### src/rtl/oam_dma_pkg.sv
// Shared constants, state type and source-page mapping for the OAM DMA engine.
package oam_dma_pkg;

  localparam logic [15:0] DMA_REG_ADDR = 16'hFF46;
  localparam logic [15:0] OAM_BASE     = 16'hFE00;
  localparam int unsigned OAM_LEN      = 160;
  localparam logic [7:0]  ECHO_HI      = 8'hE0;

  typedef enum logic [1:0] {StIdle, StStart, StXfer, StDone} dma_state_t;

  // Pages 0xE0-0xFF alias work RAM 0x20 pages lower (echo mirror).
  function automatic logic [7:0] map_src_hi(input logic [7:0] hi);
    return (hi >= ECHO_HI) ? (hi - 8'h20) : hi;
  endfunction

endpackage

### src/rtl/dma_phase_counter.sv
// Per-byte phase counter and byte index for the OAM copy, with terminal flags.
module dma_phase_counter
  import oam_dma_pkg::*;
#(
  parameter int unsigned CYCLES_PER_BYTE = 4
) (
  input  logic                               clk_i,
  input  logic                               reset_ni,
  input  logic                               clear_i,
  input  logic                               en_i,
  output logic [$clog2(CYCLES_PER_BYTE)-1:0] phase_o,
  output logic [7:0]                         idx_o,
  output logic                               last_phase_o,
  output logic                               last_byte_o
);

  localparam int unsigned PhW = $clog2(CYCLES_PER_BYTE);

  logic [PhW-1:0] phase_q, phase_d;
  logic [7:0]     idx_q, idx_d;

  assign last_phase_o = (phase_q == PhW'(CYCLES_PER_BYTE - 1));
  assign last_byte_o  = (idx_q == 8'(OAM_LEN - 1));
  assign phase_o      = phase_q;
  assign idx_o        = idx_q;

  // Next-state: clear wins; index advances on the last phase and never passes 159.
  always_comb begin
    phase_d = phase_q;
    idx_d   = idx_q;
    if (clear_i) begin
      phase_d = '0;
      idx_d   = '0;
    end else if (en_i) begin
      if (last_phase_o) begin
        phase_d = '0;
        idx_d   = last_byte_o ? 8'd0 : idx_q + 8'd1;
      end else begin
        phase_d = phase_q + 1'b1;
      end
    end
  end

  // Counter registers.
  always_ff @(posedge clk_i or negedge reset_ni) begin
    if (!reset_ni) begin
      phase_q <= '0;
      idx_q   <= '0;
    end else begin
      phase_q <= phase_d;
      idx_q   <= idx_d;
    end
  end

endmodule

### src/rtl/oam_dma.sv
// OAM DMA engine: a write to 0xFF46 copies 160 bytes from page V into OAM 0xFE00-0xFE9F.
module oam_dma
  import oam_dma_pkg::*;
#(
  parameter int unsigned CYCLES_PER_BYTE = 4,
  parameter int unsigned START_DELAY     = 4
) (
  input  logic        clk_i,
  input  logic        reset_ni,
  input  logic [15:0] reg_addr_i,
  input  logic [7:0]  reg_wdata_i,
  input  logic        reg_we_i,
  input  logic        reg_re_i,
  output logic [7:0]  reg_rdata_o,
  output logic [15:0] m_addr_o,
  output logic        m_rd_o,
  input  logic [7:0]  m_rdata_i,
  output logic        m_wr_o,
  output logic [7:0]  m_wdata_o,
  output logic        dma_active_o,
  output logic        dma_done_o
);

  localparam int unsigned PhW  = $clog2(CYCLES_PER_BYTE);
  localparam int unsigned DlyW = $clog2(START_DELAY + 1);

  dma_state_t     state_q, state_d;
  logic [DlyW-1:0] cnt_q, cnt_d;
  logic [7:0]     src_hi_q, hold_q;
  logic [15:0]    m_addr_q;
  logic [PhW-1:0] phase;
  logic [7:0]     idx;
  logic           last_phase, last_byte, reg_hit_wr, in_xfer;

  assign reg_hit_wr = reg_we_i && (reg_addr_i == DMA_REG_ADDR);
  assign in_xfer    = (state_q == StXfer);

  dma_phase_counter #(
    .CYCLES_PER_BYTE(CYCLES_PER_BYTE)
  ) u_phase_counter (
    .clk_i       (clk_i),
    .reset_ni    (reset_ni),
    .clear_i     (reg_hit_wr),
    .en_i        (in_xfer),
    .phase_o     (phase),
    .idx_o       (idx),
    .last_phase_o(last_phase),
    .last_byte_o (last_byte)
  );

  // Next-state logic; a register write restarts from any state. The write cycle itself
  // is the first START_DELAY clock, so the first read lands START_DELAY clocks later.
  always_comb begin
    state_d = state_q;
    cnt_d   = cnt_q;
    unique case (state_q)
      StIdle:  state_d = StIdle;
      StStart: begin
        if (cnt_q == DlyW'(1)) state_d = StXfer;
        else                   cnt_d   = cnt_q - 1'b1;
      end
      StXfer:  if (last_phase && last_byte) state_d = StDone;
      StDone:  state_d = StIdle;
      default: state_d = StIdle;
    endcase
    if (reg_hit_wr) begin
      state_d = (START_DELAY > 1) ? StStart : StXfer;
      cnt_d   = DlyW'(START_DELAY - 1);
    end
  end

  // Bus-master strobes decoded from phase; address holds between strobes.
  always_comb begin
    m_rd_o    = 1'b0;
    m_wr_o    = 1'b0;
    m_wdata_o = 8'h00;
    m_addr_o  = m_addr_q;
    if (in_xfer) begin
      if (phase == PhW'(0)) begin
        m_rd_o   = 1'b1;
        m_addr_o = {map_src_hi(src_hi_q), idx};
      end else if (phase == PhW'(2)) begin
        m_wr_o    = 1'b1;
        m_addr_o  = OAM_BASE + {8'h00, idx};
        m_wdata_o = hold_q;
      end
    end
  end

  assign dma_active_o = (state_q == StStart) || in_xfer;
  assign dma_done_o   = (state_q == StDone);
  assign reg_rdata_o  = (reg_re_i && (reg_addr_i == DMA_REG_ADDR)) ? src_hi_q : 8'h00;

  // State, source page, holding byte and address registers.
  always_ff @(posedge clk_i or negedge reset_ni) begin
    if (!reset_ni) begin
      state_q  <= StIdle;
      cnt_q    <= '0;
      src_hi_q <= 8'h00;
      hold_q   <= 8'h00;
      m_addr_q <= 16'h0000;
    end else begin
      state_q  <= state_d;
      cnt_q    <= cnt_d;
      m_addr_q <= m_addr_o;
      if (reg_hit_wr)                      src_hi_q <= reg_wdata_i;
      if (in_xfer && (phase == PhW'(1)))   hold_q   <= m_rdata_i;
    end
  end

endmodule

### config.mk
export PLATFORM = asap7
export DESIGN_NAME = oam_dma
export DESIGN_NICKNAME = d
export VERILOG_FILES = /design/src/rtl/oam_dma_pkg.sv /design/src/rtl/dma_phase_counter.sv /design/src/rtl/oam_dma.sv
export SDC_FILE = /design/constraint.sdc
export NUM_CORES = 1
export LEC_CHECK = 0
export BUFFER_PORTS_ARGS = -buffer_cell BUFx2_ASAP7_75t_R
export CORE_ASPECT_RATIO = 2
export CORE_UTILIZATION = 44
export CORNER = WC
export DETAILED_ROUTE_END_ITERATION = 6
export PLACE_DENSITY = 0.76
export SLEW_MARGIN = 20
export SYNTH_ARGS = -nofsm -noshare
export SYNTH_HDL_FRONTEND = slang
export SYNTH_SLANG_ARGS = --single-unit
### constraint.sdc
# times in ps, capacitances in fF
create_clock -name clk_i -period 430 [get_ports clk_i]
set_clock_uncertainty 5 [all_clocks]
set_input_delay 86 -clock clk_i [delete_from_list [all_inputs] [get_ports clk_i]]
set_output_delay 86 -clock clk_i [all_outputs]
set_load 2 [all_outputs]
Word level (Yosys, flattened, before mapping)
Index checks and enable logic that the tools add are counted.

$add $sub $neg: 5. $lt $le $gt $ge: 1. Eq/ne operators: 12. Mux-type cells: 27. Reductions and logical operators: 14.

Operators by type and width (number): $mux W8 (9); $mux W16 (3); $eq A16 B16 Y1 const B (1); $mux W2 (6); $add A10 B9 Y11 const A (1); $mux W3 (3); $add A8 B1 Y8 const B (1); $eq A2 B2 Y1 const B (4); $eq A8 B8 Y1 const B (1); $ge A8 B8 Y1 const B (1); $sub A8 B6 Y8 const B (1); $pmux W2 S3 (1); $reduce_and A2 Y1 (3); $reduce_bool A2 Y1 (3); $mux W1 (5); $eq A2 B1 Y1 const B (2); $logic_and A1 B1 Y1 (4); $logic_not A2 Y1 (2); $eq A3 B1 Y1 const B (1); $ne A3 B2 Y1 const B (1); $ne A3 B3 Y1 const B (1); $sub A3 B1 Y3 const B (1); $add A2 B1 Y2 const B (1); $ne A2 B2 Y1 const B (1); other kinds (2) (2).

Bits in registers: 47. Bits of input ports: 36. Output and inout bits: 36. Word-level logic and storage cells: 66.

Logic depth before layout (Yosys ltp)
Gate-level depths: netlist of the first run.

Depth in word-level cells: 5. Mapped depth: 7. Depth with buffers taken out: 4.

By module
A second synthesis of the first run with hierarchy kept.

Cell total of the unflattened synthesis: 249. Area, all modules: 35.531 um^2.

By module, submodules not included: oam_dma (times used 1, cells each 189, area each 27.410 um^2, seq. area each 14.026 um^2); dma_phase_counter (times used 1, cells each 60, area each 8.121 um^2, seq. area each 3.791 um^2).

Worst setup path after synthesis of the first run
Ideal clock, no wire load.

Kind: register to output. From: register state_q[0]. To: output port m_addr_o[10]. Data arrival time: 357.8 ps. Data required time: 339.0 ps. Slack: -18.8 ps. Stages on the path, launching flop included: 7. Buffers on the path: 3. Cells stage by stage: DFFASRHQNx1 INVx1 BUFx3 OR3x1 BUFx2 BUFx3 AOI21x1.

Word-level cells in the longest chain between the ends: 2.

RTL lines: from (decl) (RTL line oam_dma.sv:27) `dma_state_t state_q, state_d;`; from (signal assigned) (RTL line oam_dma.sv:97) `state_q <= StIdle;`; from (signal assigned) (RTL line oam_dma.sv:103) `state_q <= state_d;`; $eq A2 B2 Y1 (RTL line oam_dma.sv:36) `assign in_xfer = (state_q == StXfer);`; $mux W16 (RTL line oam_dma.sv:78) `if (in_xfer) begin`; to (decl) (RTL line oam_dma.sv:15) `output logic [15:0] m_addr_o,`.

No other way between the ends.

Final worst setup path of the first run
From: register state_q[1]. To: output port m_addr_o[6].

Same word-level chain as after synthesis.

==> summary.md, run 1 <==
| Metric | Value |
|---|---|
| Sum of negative setup slack | `-1306 ps` |
| Worst max-slew margin expressed relative to the limit | `0.312` |
| CP Cell Sequence | `BUFx6f, OR3x1, BUFx6f, NAND2x1, OA21x2, BUFx6f` |
| Number of remaining DRC errors | `0` |
| Length of the first detailed-routing pass in iterations | `2` |
| Later-pin clock latency in the skew report | `approximately 82 ps` |
| DIE HEIGHT | `14.6 um` |
| Clock root buffer | `BUFx4_ASAP7_75t_R` |
| Sequential area share after synthesis | `0.507` |
| Achievable clock frequency | `2010 MHz` |
| Area of the core | `77.8 um2` |
| Starting Density | `0.452` |
| Library cell occupying the most area in the post-synthesis netlist | `DFFASRHQNx1_ASAP7_75t_R` |
| Cell type with the highest occurrence count on the critical path | `BUFx6f_ASAP7_75t_R` |
| Wire length of the first global-routing pass | `1.20 mm` |
| Remaining Overflow, GRT | `0` |
| Classification of the worst-slack hold path | `in2reg` |
| Post-synthesis sequential element count | `47` |
| Post-DR wirelength/cell | `1.56 um` |
| Overall power after layout | `about 130 uW` |
| Final std cell area, no fill | `50.6 um2` |
| Number of levels in the clock H-tree | `2` |
| Initial detailed-routing violation count | `25` |
| Number of inserted diodes | `0` |
| Die Span X | `8.32 um` |
| Required time of the critical path | `339 ps` |
| Final Net Count | `between 400 and 500` |
| Buffers on Ports | `71` |
| Cell variety after synth | `25` |
| Clock-pin slew on the worst setup and hold paths | `37 ps` |
| Leading register cell type out of synthesis | `DFFASRHQNx1_ASAP7_75t_R` |
| Final worst setup slack | `-68.1 ps` |
| Number of antenna-violating nets in the routed design | `0` |
| Mean post-synth cell area | `0.147 um2` |
| Number of instances in the synthesized netlist | `239` |
| Final Hold Fails | `0` |
| CTS buffer count | `5` |
| Max-cap check violation count | `0` |
| Post-detailed-route via-to-cell ratio | `5.74` |
| Weighted congestion at the end of routability-driven global placement | `0.529` |
| Number of slew-limit violations in the final report | `0` |
| Setup violators final | `42` |
| Measured slew at the worst slew-check pin | `roughly 220 ps` |
| Leakage component of the power | `0.689 uW` |
| Worst hold slack after final layout | `29.7 ps` |
| Endpoint type of the worst setup path | `output port` |
| Number of clock sinks | `47` |
| Number of fillers in the final layout | `420` |
| Final wirelength | `754 um` |
| Async set or reset register ratio after synthesis | `1.00` |
| Startpoint Class | `register` |
| Library cell with the highest instance count after synthesis | `DFFASRHQNx1_ASAP7_75t_R` |
| RSZ-0062 raised after global routing | `yes` |
| Maximum number of pins on one net before global-route repair | `48` |
| CTS max path bufs | `2` |
| Worst-case vdd ir drop | `roughly 0.0010 V` |
| Highest cell delay on the worst timing path | `around 100 ps` |
| Dpl cell area | `46.1 um2` |
| Fraction of final layout cells sized beyond drive strength 1 | `0.439` |
| Clock tree from TritonCTS | `built` |
| Fraction of the core area covered by cells at the end of the flow | `0.650` |
| Area overhead of the layout relative to synthesis | `43.9%` |
| Final cycle utilization of the critical path | `1.16` |
| Post-DP HPWL | `570 um` |
| Data arrival time of the critical path | `407 ps` |
| Failing checks | `negative setup slack` |
| Total standard cell area after synthesis | `~35 um2` |
| Synth top cells by count | `DFFASRHQNx1_ASAP7_75t_R, INVx1_ASAP7_75t_R, OA21x2_ASAP7_75t_R` |
| Synthesis Warnings | `1` |
| Total number of placement rows | `46` |
| Total number of vias | `approximately 2800` |
| Area of the die | `around 120 um2` |
| Vias in the first global route | `2745` |
| Crit path time final | `498 ps` |
| Area share of the largest cell type after synthesis | `0.507` |
| Run status | `finished, violations left` |
| Category of the most critical setup path | `reg2out` |
| Maximum fanout along the worst path | `6` |
| Power per Cell Area | `2560 nW/um2` |
| CP max stage cell | `DFFASRHQNx1_ASAP7_75t_R` |
| I/O pins | `72` |
| Total global routing track utilization | `0.0774` |
| Cell types occupying the most area after synthesis | `DFFASRHQNx1_ASAP7_75t_R, OA21x2_ASAP7_75t_R, OR5x1_ASAP7_75t_R` |
[per-layer routing]
layer	global-route usage	up-vias	routed length (um)
M1	-	1075	-
M2	0.129	1509	213
M3	0.182	151	436
M4	0.0304	41	69
M5	0.0324	0	35
M6	0	0	0
M7	0	-	0
[timing repair]
action                     4_1_cts  5_1_grt
setup endpoints to repair       34       36
cloned                           2        0
pin swaps                        6        3
gates resized for setup         36       35
setup buffers                    7        7
hold buffers                     0        0
[placed cells by master (no fill, tap or decap), types with 3 or more instances in the layout]
cell type | synthesis | layout
BUFx3_ASAP7_75t_R | 4 | 21
AOI21x1_ASAP7_75t_R | 14 | 14
BUFx2_ASAP7_75t_R | 8 | 68
AND3x1_ASAP7_75t_R | 13 | 12
OA21x2_ASAP7_75t_R | 20 | 20
NOR2x1_ASAP7_75t_R | 18 | 11
BUFx4_ASAP7_75t_R | 0 | 5
DFFASRHQNx1_ASAP7_75t_R | 47 | 47
NOR2x2_ASAP7_75t_R | 0 | 7
TIEHIx1_ASAP7_75t_R | 1 | 47
XOR2x2_ASAP7_75t_R | 3 | 3
AND4x1_ASAP7_75t_R | 5 | 5
AND2x2_ASAP7_75t_R | 12 | 12
OR3x1_ASAP7_75t_R | 8 | 8
OR4x1_ASAP7_75t_R | 6 | 6
INVx1_ASAP7_75t_R | 28 | 27
OAI21x1_ASAP7_75t_R | 5 | 5
AO21x1_ASAP7_75t_R | 3 | 3
OR5x1_ASAP7_75t_R | 15 | 15
BUFx6f_ASAP7_75t_R | 0 | 19
NAND2x1_ASAP7_75t_R | 19 | 18
[report_power, final]
group / total [uW] / switching, uW / internal [uW] / leakage (uW)
Sequential: 57.0 / 0.0577 / 56.9 / 0.0892
Clock: 60.1 / 29.7 / 30.4 / 0.0158
Combinational: 12.3 / 6.73 / 4.99 / 0.584
Total: 129 / 36.5 / 92.3 / 0.689
[worst max-delay path: cells and delay by family, from the launching register on]
kind,cells,cell delay [ps]
AO/OA/AOI/OAI,1,38
buffers and inverters,3,103
flip-flops,1,105
AND/OR/NAND/NOR,2,77
[area by class of cell]
| class | instances | area (um2) | area share |
|---|---|---|---|
| tie | 47 | 2.06 | 0.0406 |
| multi-input combinational | 151 | 15.8 | 0.313 |
| tap | 92 | 2.68 | 0.0530 |
| clock buffer | 8 | 0.933 | 0.0184 |
| inverter | 29 | 1.30 | 0.0256 |
| timing repair buffer | 110 | 9.99 | 0.197 |
| sequential | 47 | 17.8 | 0.352 |
[logic make-up (layout without fill, tap and decap cells)]
logic type,Yosys count,after routing,synth area share
other,1,47,0.00124
and+or+nand+nor,101,102,0.270
AOI/OAI and AO/OA,44,44,0.136
DFF,47,47,0.507
xor gates and xnor gates,5,5,0.0228
buffers and inverters,41,147,0.0630
[path summary, 6_finish.rpt]
kind | start | endpoint | slack, ps | depth (start not counted)
worst min register to register | m_addr_q[1] | m_addr_q[1] | 74 | 1
max in group asynchronous | reset_ni | src_hi_q[3] | 312 | 2
worst max register to register | state_q[1] | hold_q[6] | -7 | 8
min in group asynchronous | reset_ni | m_addr_q[4] | 51 | 2
worst max-delay path | state_q[1] | m_addr_o[6] | -68 | 6
worst min-delay path | m_rdata_i[2] | hold_q[2] | 30 | 2
[registers in the layout, summed over array words and instances (netlist names)]
| signal | cells |
|---|---|
| m_addr_q | 16 |
| hold_q | 8 |
| src_hi_q | 8 |
| u_phase_counter.idx_o | 8 |
| cnt_q | 3 |
| state_q | 2 |
| u_phase_counter.phase_o | 2 |
[through the flow]
| stage | setup slack [ps] | instances |
|---|---|---|
| floorplan | 0.515 | 285 |
| global placement | -3.17 | 460 |
| CTS | -69.1 | 477 |
| finish | -68.1 | 484 |
| detailed placement | -7.99 | 460 |
| global route | -79.1 | 484 |
Note: power is estimated with default switching activity, not from simulation.
==> run 2, diff against run 1 <==
--- a/config.mk
+++ b/config.mk
@@ -14,4 +14,6 @@
 export SLEW_MARGIN = 20
 export SYNTH_ARGS = -nofsm -noshare
 export SYNTH_HDL_FRONTEND = slang
+export SYNTH_HIERARCHICAL = 1
+export SYNTH_MINIMUM_KEEP_SIZE = 0
 export SYNTH_SLANG_ARGS = --single-unit
==> run 2 against run 1 <==
Effect of this change:
- the flow still finishes with violations (negative setup slack)
- sequential power down 2%
- critical path depth unchanged
- clock power down 14%
- register-to-register slack better by 14 ps
- synthesized area up 1.0%
- first-iteration DRC count up 40%
- synthesized cell count up 4.2%
- highest routed layer unchanged
==> summary.md, run 2 <==
| Metric | Value |
|---|---|
| CP max stage cell | `DFFASRHQNx1_ASAP7_75t_R` |
| R2R Path Start | `state_q[1]` |
| Worst Setup SP | `state_q[0]` |
| Number of remaining DRC errors | `0` |
| Setup violators final | `35` |
| Cell type with the highest occurrence count on the critical path | `BUFx3_ASAP7_75t_R` |
| M2 WL | `224 um` |
| Failing checks | `negative setup slack` |
| Clock share of power | `0.430` |
| Wire length of the first global-routing pass | `1.18 mm` |
| Measured slew at the worst slew-check pin | `between 200 and 250 ps` |
| Crit path time final | `~510 ps` |
| Sequential share of power | `0.462` |
| Dpl cell area | `46.1 um2` |
| Final std cell area, no fill | `51.3 um2` |
| Part of the power in combinational logic | `0.109` |
| Capturing element of the worst setup path | `m_addr_o[15]` |
| Cell variety after synth | `29` |
| Classification of the worst-slack hold path | `in2reg` |
| CP bufs+invs | `4` |
| Clock root buffer | `BUFx4_ASAP7_75t_R` |
| Die Span X | `8.35 um` |
| Area of the core | `78.5 um2` |
| End of the worst register-to-register path | `u_phase_counter/idx_o[3]` |
| Post-detailed-route via-to-cell ratio | `5.61` |
| Max-cap check violation count | `0` |
| Length of the first detailed-routing pass in iterations | `3` |
| Routed wl M4 | `55 um` |
| Final worst setup slack | `-78.9 ps` |
| Sum of negative setup slack | `-1900 ps` |
| Later-pin clock latency in the skew report | `83 ps` |
| CTS max path bufs | `2` |
| Fraction of the core area covered by cells at the end of the flow | `0.654` |
| Run status | `finished, violations left` |
| Fraction of final layout cells sized beyond drive strength 1 | `0.480` |
| Total standard cell area after synthesis | `~36 um2` |
| Highest cell delay on the worst timing path | `103 ps` |
| Weighted congestion at the end of routability-driven global placement | `0.494` |
| Sequential area share after synthesis | `0.501` |
| Cell types occupying the most area after synthesis | `DFFASRHQNx1_ASAP7_75t_R, OA21x2_ASAP7_75t_R, NAND2x1_ASAP7_75t_R` |
| Post-synthesis sequential element count | `47` |
| M3 Routed Length | `400 um` |
| DIE HEIGHT | `14.7 um` |
| Register-to-Register Setup Slack | `7 ps` |
| Synthesis Warnings | `33` |
| Number of antenna-violating nets in the routed design | `0` |
| Hold bufs inserted after CTS | `0` |
| Total number of vias | `between 2000 and 3000` |
| Buffers on Ports | `71` |
| Maximum fanout along the worst path | `8` |
| Mean post-synth cell area | `0.143 um2` |
| RSZ-0062 raised after global routing | `yes` |
| CP Cell Sequence | `BUFx2, BUFx3, AND3x4, BUFx3, OA21x2, BUFx6f` |
| Number of fillers in the final layout | `430` |
| Endpoint type of the worst setup path | `output port` |
| Vias in the first global route | `2682` |
| Number of inserted diodes | `0` |
| Remaining Overflow, GRT | `0` |
| Most used cells in the layout excluding fill and tap cells | `BUFx2_ASAP7_75t_R, DFFASRHQNx1_ASAP7_75t_R, TIEHIx1_ASAP7_75t_R, INVx1_ASAP7_75t_R, OA21x2_ASAP7_75t_R` |
| Power per Cell Area | `2350 nW/um2` |
| Area share of the largest cell type after synthesis | `0.501` |
| Flip-flop count of the largest register after layout | `16` |
| Int Power | `81.3 uW` |
| Most common library cell in the layout ignoring fill and taps | `BUFx2_ASAP7_75t_R` |
| Initial detailed-routing violation count | `35` |
| Post-DR wirelength/cell | `1.53 um` |
| Largest reg by FF count | `m_addr_q` |
| Area overhead of the layout relative to synthesis | `44.5%` |
| Achievable clock frequency | `1960 MHz` |
| Worst-case vdd ir drop | `0.00101 V` |
| Library cell with the highest instance count after synthesis | `DFFASRHQNx1_ASAP7_75t_R` |
| Switching pwr | `38.6 uW` |
| Starting Density | `0.453` |
| Largest delay share family, worst path | `buffers and inverters` |
| Startpoint Class | `register` |
| Number of clock sinks | `between 40 and 50` |
| Final wirelength | `761 um` |
| Final Hold Fails | `0` |
| Number of slew-limit violations in the final report | `0` |
| Number of instances in the synthesized netlist | `249` |
| Net switching fraction of the power | `0.320` |
| Clock tree from TritonCTS | `built` |
| Maximum number of pins on one net before global-route repair | `48` |
| Library cell occupying the most area in the post-synthesis netlist | `DFFASRHQNx1_ASAP7_75t_R` |
| Final Net Count | `439` |
| Synth top cells by count | `DFFASRHQNx1_ASAP7_75t_R, INVx1_ASAP7_75t_R, OA21x2_ASAP7_75t_R` |
| Data arrival time of the critical path | `418 ps` |
| Number of levels in the clock H-tree | `2` |
| Total global routing track utilization | `0.0760` |
| Reg2reg path depth | `8` |
| I/O pins | `72` |
| Post-DP HPWL | `560 um` |
| Total number of placement rows | `between 40 and 50` |
| Area of the die | `123 um2` |
| Async set or reset register ratio after synthesis | `1.00` |
| Number of stages on the worst setup path | `6` |
| Worst max-slew margin expressed relative to the limit | `0.314` |
| Category of the most critical setup path | `reg2out` |
| Leading register cell type out of synthesis | `DFFASRHQNx1_ASAP7_75t_R` |
| Final cycle utilization of the critical path | `1.18` |
| CTS buffer count | `5` |
| Required time of the critical path | `339 ps` |
| Leakage component of the power | `0.718 uW` |
| Clock-pin slew on the worst setup and hold paths | `39 ps` |
==> run 2: changes by cell type after synthesis, sizes merged, moves of 4 or more <==
cell	before	now
AOI21	14	1
AND2	12	5
AND3	14	9
NAND2	19	26
AO21	3	7
OA21	20	34
INV	29	44
==> run 2: cells by family after synthesis <==
family                 count (synthesis)  synth area share
AO/OA/AOI/OAI                         45             0.128
XOR/XNOR                               4            0.0181
buffers and inverters                 53            0.0817
flip-flops                            47             0.501
other                                  2           0.00246
AND/OR/NAND/NOR                       98             0.268
==> run 2: final cells by class <==
| class | count | area, um2 | share of cell area |
|---|---|---|---|
| sequential | 47 | 17.8 | 0.347 |
| tap | 92 | 2.68 | 0.0523 |
| timing repair buffer | 110 | 10.8 | 0.210 |
| inverter | 44 | 2.04 | 0.0398 |
| clock inverter | 2 | 0.146 | 0.00284 |
| clock buffer | 6 | 0.583 | 0.0114 |
| tie | 47 | 2.06 | 0.0400 |
| multi-input combinational | 148 | 15.2 | 0.297 |
==> run 2: worst reg2reg max path: cells and delay by family (launching register included) <==
family / cells / stage delay (ps)
DFF: 1 / 107
and+or+nand+nor: 4 / 180
buffers and inverters: 4 / 102
==> run 2: worst min path at each step <==
| stage | cells after the start | slack [ps] | end | from |
|---|---|---|---|---|
| 3_5_place_dp | 1 | 79 | m_addr_q[8] | m_addr_q[8] |
| 6_report | 2 | 26 | hold_q[7] | m_rdata_i[7] |
| 4_1_cts | 2 | 25 | hold_q[7] | m_rdata_i[7] |
| 2_1_floorplan | 0 | 53 | cnt_q[0] | reset_ni |
| 3_3_place_gp | 1 | 74 | m_addr_q[8] | m_addr_q[8] |
| 5_1_grt | 2 | 22 | hold_q[3] | m_rdata_i[3] |
==> run 2: stage by stage <==
step                setup WS [ps]  total power, uW  hold slack [ps]  std cells
floorplan                   -2.15             61.4             52.8        294
global placement            -21.0             68.1             73.7        468
detailed placement          -24.7             68.2             78.8        468
CTS                         -77.7              120             24.6        486
global route                -93.1              125             22.3        496
finish                      -78.9              121             26.2        496
==> run 2: per-layer routing <==
metal  part of all wire  track usage
M5                 0.11       0.0525
M4                0.072       0.0214
M3                 0.53        0.163
M2                 0.29        0.135
M7                    0            0
M6                    0            0
==> run 2: power groups by stage <==
stage | logic, uW | registers, uW | clock network (uW)
2_1_floorplan | 3.87 | 57.5 | 0
3_3_place_gp | 10.5 | 57.6 | 0
3_5_place_dp | 10.6 | 57.6 | 0
4_1_cts | 12.0 | 55.7 | 52.5
5_1_grt | 13.8 | 55.6 | 55.2
6_report | 13.1 | 55.7 | 51.8
==> run 2: timing repair <==
| action | 4_1_cts | 5_1_grt |
|---|---|---|
| pin swaps | 15 | 11 |
| setup buffers | 8 | 9 |
| cloned | 2 | 1 |
| setup endpoints to repair | 35 | 36 |
| gates resized for setup | 55 | 34 |
==> run 3, diff against run 2 <==
--- a/config.mk
+++ b/config.mk
@@ -10,7 +10,8 @@
 export CORE_UTILIZATION = 44
 export CORNER = WC
 export DETAILED_ROUTE_END_ITERATION = 6
-export PLACE_DENSITY = 0.76
+export PLACE_DENSITY = 0.73
+export REMOVE_ABC_BUFFERS = 1
 export SLEW_MARGIN = 20
 export SYNTH_ARGS = -nofsm -noshare
 export SYNTH_HDL_FRONTEND = slang
==> constraint.sdc (replaced) <==
# times in ps, capacitances in fF
create_clock -name clk_i -period 480 [get_ports clk_i]
set_clock_uncertainty 5 [all_clocks]
set_input_delay 96 -clock clk_i [delete_from_list [all_inputs] [get_ports clk_i]]
set_output_delay 96 -clock clk_i [all_outputs]
set_load 2 [all_outputs]
==> run 3 against run 2 <==
Effect of this change:
- the flow still finishes with violations (negative setup slack)
- setup slack gained 42 ps
- die area stayed put
- first-iteration DRC count is 51% higher
- register-to-register slack better by 33 ps
- critical endpoint is now m_addr_o[14]
- critical path type unchanged
- sequential power decreased by 10%
==> summary.md, run 3 (synthesis results as in run 2) <==
| Metric | Value |
|---|---|
| Max-cap check violation count | `0` |
| Post-detailed-route via-to-cell ratio | `5.66` |
| Remaining Overflow, GRT | `0` |
| CP max stage cell | `DFFASRHQNx1_ASAP7_75t_R` |
| Highest signal layer in the routed design | `M5` |
| Endpoint type of the worst setup path | `output port` |
| Highest cell delay on the worst timing path | `~100 ps` |
| Area of the die | `123 um2` |
| Worst hold slack after final layout | `31.2 ps` |
| CTS buffer count | `5` |
| Number of clock sinks | `between 40 and 50` |
| Worst max-slew margin expressed relative to the limit | `0.441` |
| Clock root buffer | `BUFx4_ASAP7_75t_R` |
| Leakage component of the power | `slightly above 0.6 uW` |
| Total number of vias | `2722` |
| M3 Routed Length | `426 um` |
| CP Cell Sequence | `INVx2, OR3x1, BUFx6f, OR3x1, OA21x2, BUFx6f` |
| Clock share of power | `0.434` |
| Later-pin clock latency in the skew report | `83 ps` |
| Maximum fanout along the worst path | `7` |
| Number of inserted diodes | `0` |
| Post-DR wirelength/cell | `approximately 1.6 um` |
| Most common library cell in the layout ignoring fill and taps | `BUFx2_ASAP7_75t_R` |
| Final wirelength | `roughly 780 um` |
| DIE HEIGHT | `14.7 um` |
| Total number of placement rows | `46` |
| Total global routing track utilization | `0.0803` |
| Clock-pin slew on the worst setup and hold paths | `40 ps` |
| Required time of the critical path | `around 380 ps` |
| Post-DP HPWL | `592 um` |
| Length of the first detailed-routing pass in iterations | `4` |
| Initial detailed-routing violation count | `53` |
| Number of remaining DRC errors | `0` |
| M2 WL | `224 um` |
| Wire length of the first global-routing pass | `about 1.2 mm` |
| Int Power | `71.1 uW` |
| Maximum number of pins on one net before global-route repair | `28` |
| Vias in the first global route | `2684` |
| Sequential share of power | `0.472` |
| CTS max path bufs | `2` |
| Switching pwr | `33.9 uW` |
| Classification of the worst-slack hold path | `in2async` |
| Number of slew-limit violations in the final report | `0` |
| Starting Density | `0.453` |
| Fraction of final layout cells sized beyond drive strength 1 | `0.452` |
| Buffers on Ports | `71` |
| Flip-flop count of the largest register after layout | `16` |
| Routed wl M4 | `about 53 um` |
| Crit path time final | `slightly above 500 ps` |
| Startpoint Class | `register` |
| Category of the most critical setup path | `reg2out` |
| Clock tree from TritonCTS | `built` |
| Setup violators final | `21` |
| Hold bufs inserted after CTS | `0` |
| Fraction of the core area covered by cells at the end of the flow | `0.615` |
| Failing checks | `negative setup slack` |
| CP bufs+invs | `3` |
| Weighted congestion at the end of routability-driven global placement | `0.507` |
| Die Span X | `8.35 um` |
| Most used cells in the layout excluding fill and tap cells | `BUFx2_ASAP7_75t_R, DFFASRHQNx1_ASAP7_75t_R, TIEHIx1_ASAP7_75t_R, INVx1_ASAP7_75t_R, OA21x2_ASAP7_75t_R` |
| Measured slew at the worst slew-check pin | `179 ps` |
| Data arrival time of the critical path | `around 420 ps` |
| Number of antenna-violating nets in the routed design | `0` |
| Power per Cell Area | `2190 nW/um2` |
| RSZ-0062 raised after global routing | `yes` |
| Area of the core | `78.5 um2` |
| Final cycle utilization of the critical path | `1.08` |
| Part of the power in combinational logic | `0.093` |
| Final worst setup slack | `-36.6 ps` |
| Worst-case vdd ir drop | `0.000824 V` |
| I/O pins | `72` |
| Final Hold Fails | `0` |
| Run status | `finished, violations left` |
| Largest delay share family, worst path | `simple AND/OR/NAND/NOR gates` |
| Final Net Count | `424` |
| Number of levels in the clock H-tree | `2` |
| Largest reg by FF count | `m_addr_q` |
| Area overhead of the layout relative to synthesis | `35.9%` |
| Achievable clock frequency | `1940 MHz` |
| Net switching fraction of the power | `0.321` |
-- run 3: worst paths after layout --
| kind | start | endpoint | slack (ps) | cells past startpoint |
|---|---|---|---|---|
| setup / recovery | u_phase_counter/phase_o[0] | m_addr_o[14] | -37 | 6 |
| setup reg to reg | state_q[0] | u_phase_counter/idx_o[3] | 40 | 7 |
| hold reg to reg | m_addr_q[7] | m_addr_q[7] | 93 | 2 |
| min in group clk_i | m_rdata_i[1] | hold_q[1] | 38 | 2 |
| max in group asynchronous | reset_ni | cnt_q[1] | 294 | 2 |
| hold / removal | reset_ni | m_addr_q[0] | 31 | 1 |
-- run 3: layout make-up --
cell class | instances | area (um2)
tap | 92 | 2.68
sequential | 47 | 17.8
clock inverter | 2 | 0.146
fill | 426 | 30.2
tie | 47 | 2.06
clock buffer | 6 | 0.583
timing repair buffer | 95 | 7.92
multi-input combinational | 148 | 15.0
inverter | 44 | 2.03
-- run 3: worst register-to-register path, stage delays in order, from the launching register on --
cell	delay (ps)
DFFASRHQNx1_ASAP7_75t_R	98
BUFx3_ASAP7_75t_R	36
BUFx2_ASAP7_75t_R	33
AND2x2_ASAP7_75t_R	48
INVx1_ASAP7_75t_R	40
OR5x2_ASAP7_75t_R	95
NAND2x1_ASAP7_75t_R	20
AND3x1_ASAP7_75t_R	39
-- run 3: per-stage QoR --
stage | setup TNS, ps | area [um2] | power [uW] | instances | setup WS [ps]
finish | -523 | 48.3 | 106 | 481 | -36.6
floorplan | 0 | 36.6 | 55.0 | 285 | 2.12
detailed placement | 0 | 45.4 | 61.2 | 459 | 7.71
global route | -908 | 48.3 | 111 | 481 | -52.0
global placement | 0 | 45.4 | 61.1 | 459 | 10.1
CTS | -612 | 48.0 | 107 | 478 | -39.8
-- run 3: power groups by stage --
stage	logic [uW]	clock network [uW]	registers, uW
after detailed placement	9.65	0	51.6
after global placement	9.57	0	51.6
after floorplan	3.45	0	51.6
after global routing	10.5	50.2	49.8
final	9.87	45.8	49.9
after CTS	9.74	47.4	49.9
-- run 3: per-layer routing --
layer / GRT usage / vias to the layer above
M2: 0.135 / 1464
M7: 0 / -
M4: 0.0242 / 63
M6: 0 / 0
M1: - / 1051
M5: 0.0491 / 0
M3: 0.182 / 144
-- run 3: what timing repair did --
| action | 4_1_cts | 5_1_grt |
|---|---|---|
| setup buffers | 8 | 3 |
| setup endpoints to repair | 25 | 31 |
| cloned | 3 | 0 |
| pin swaps | 6 | 3 |
| resized for setup | 35 | 1 |
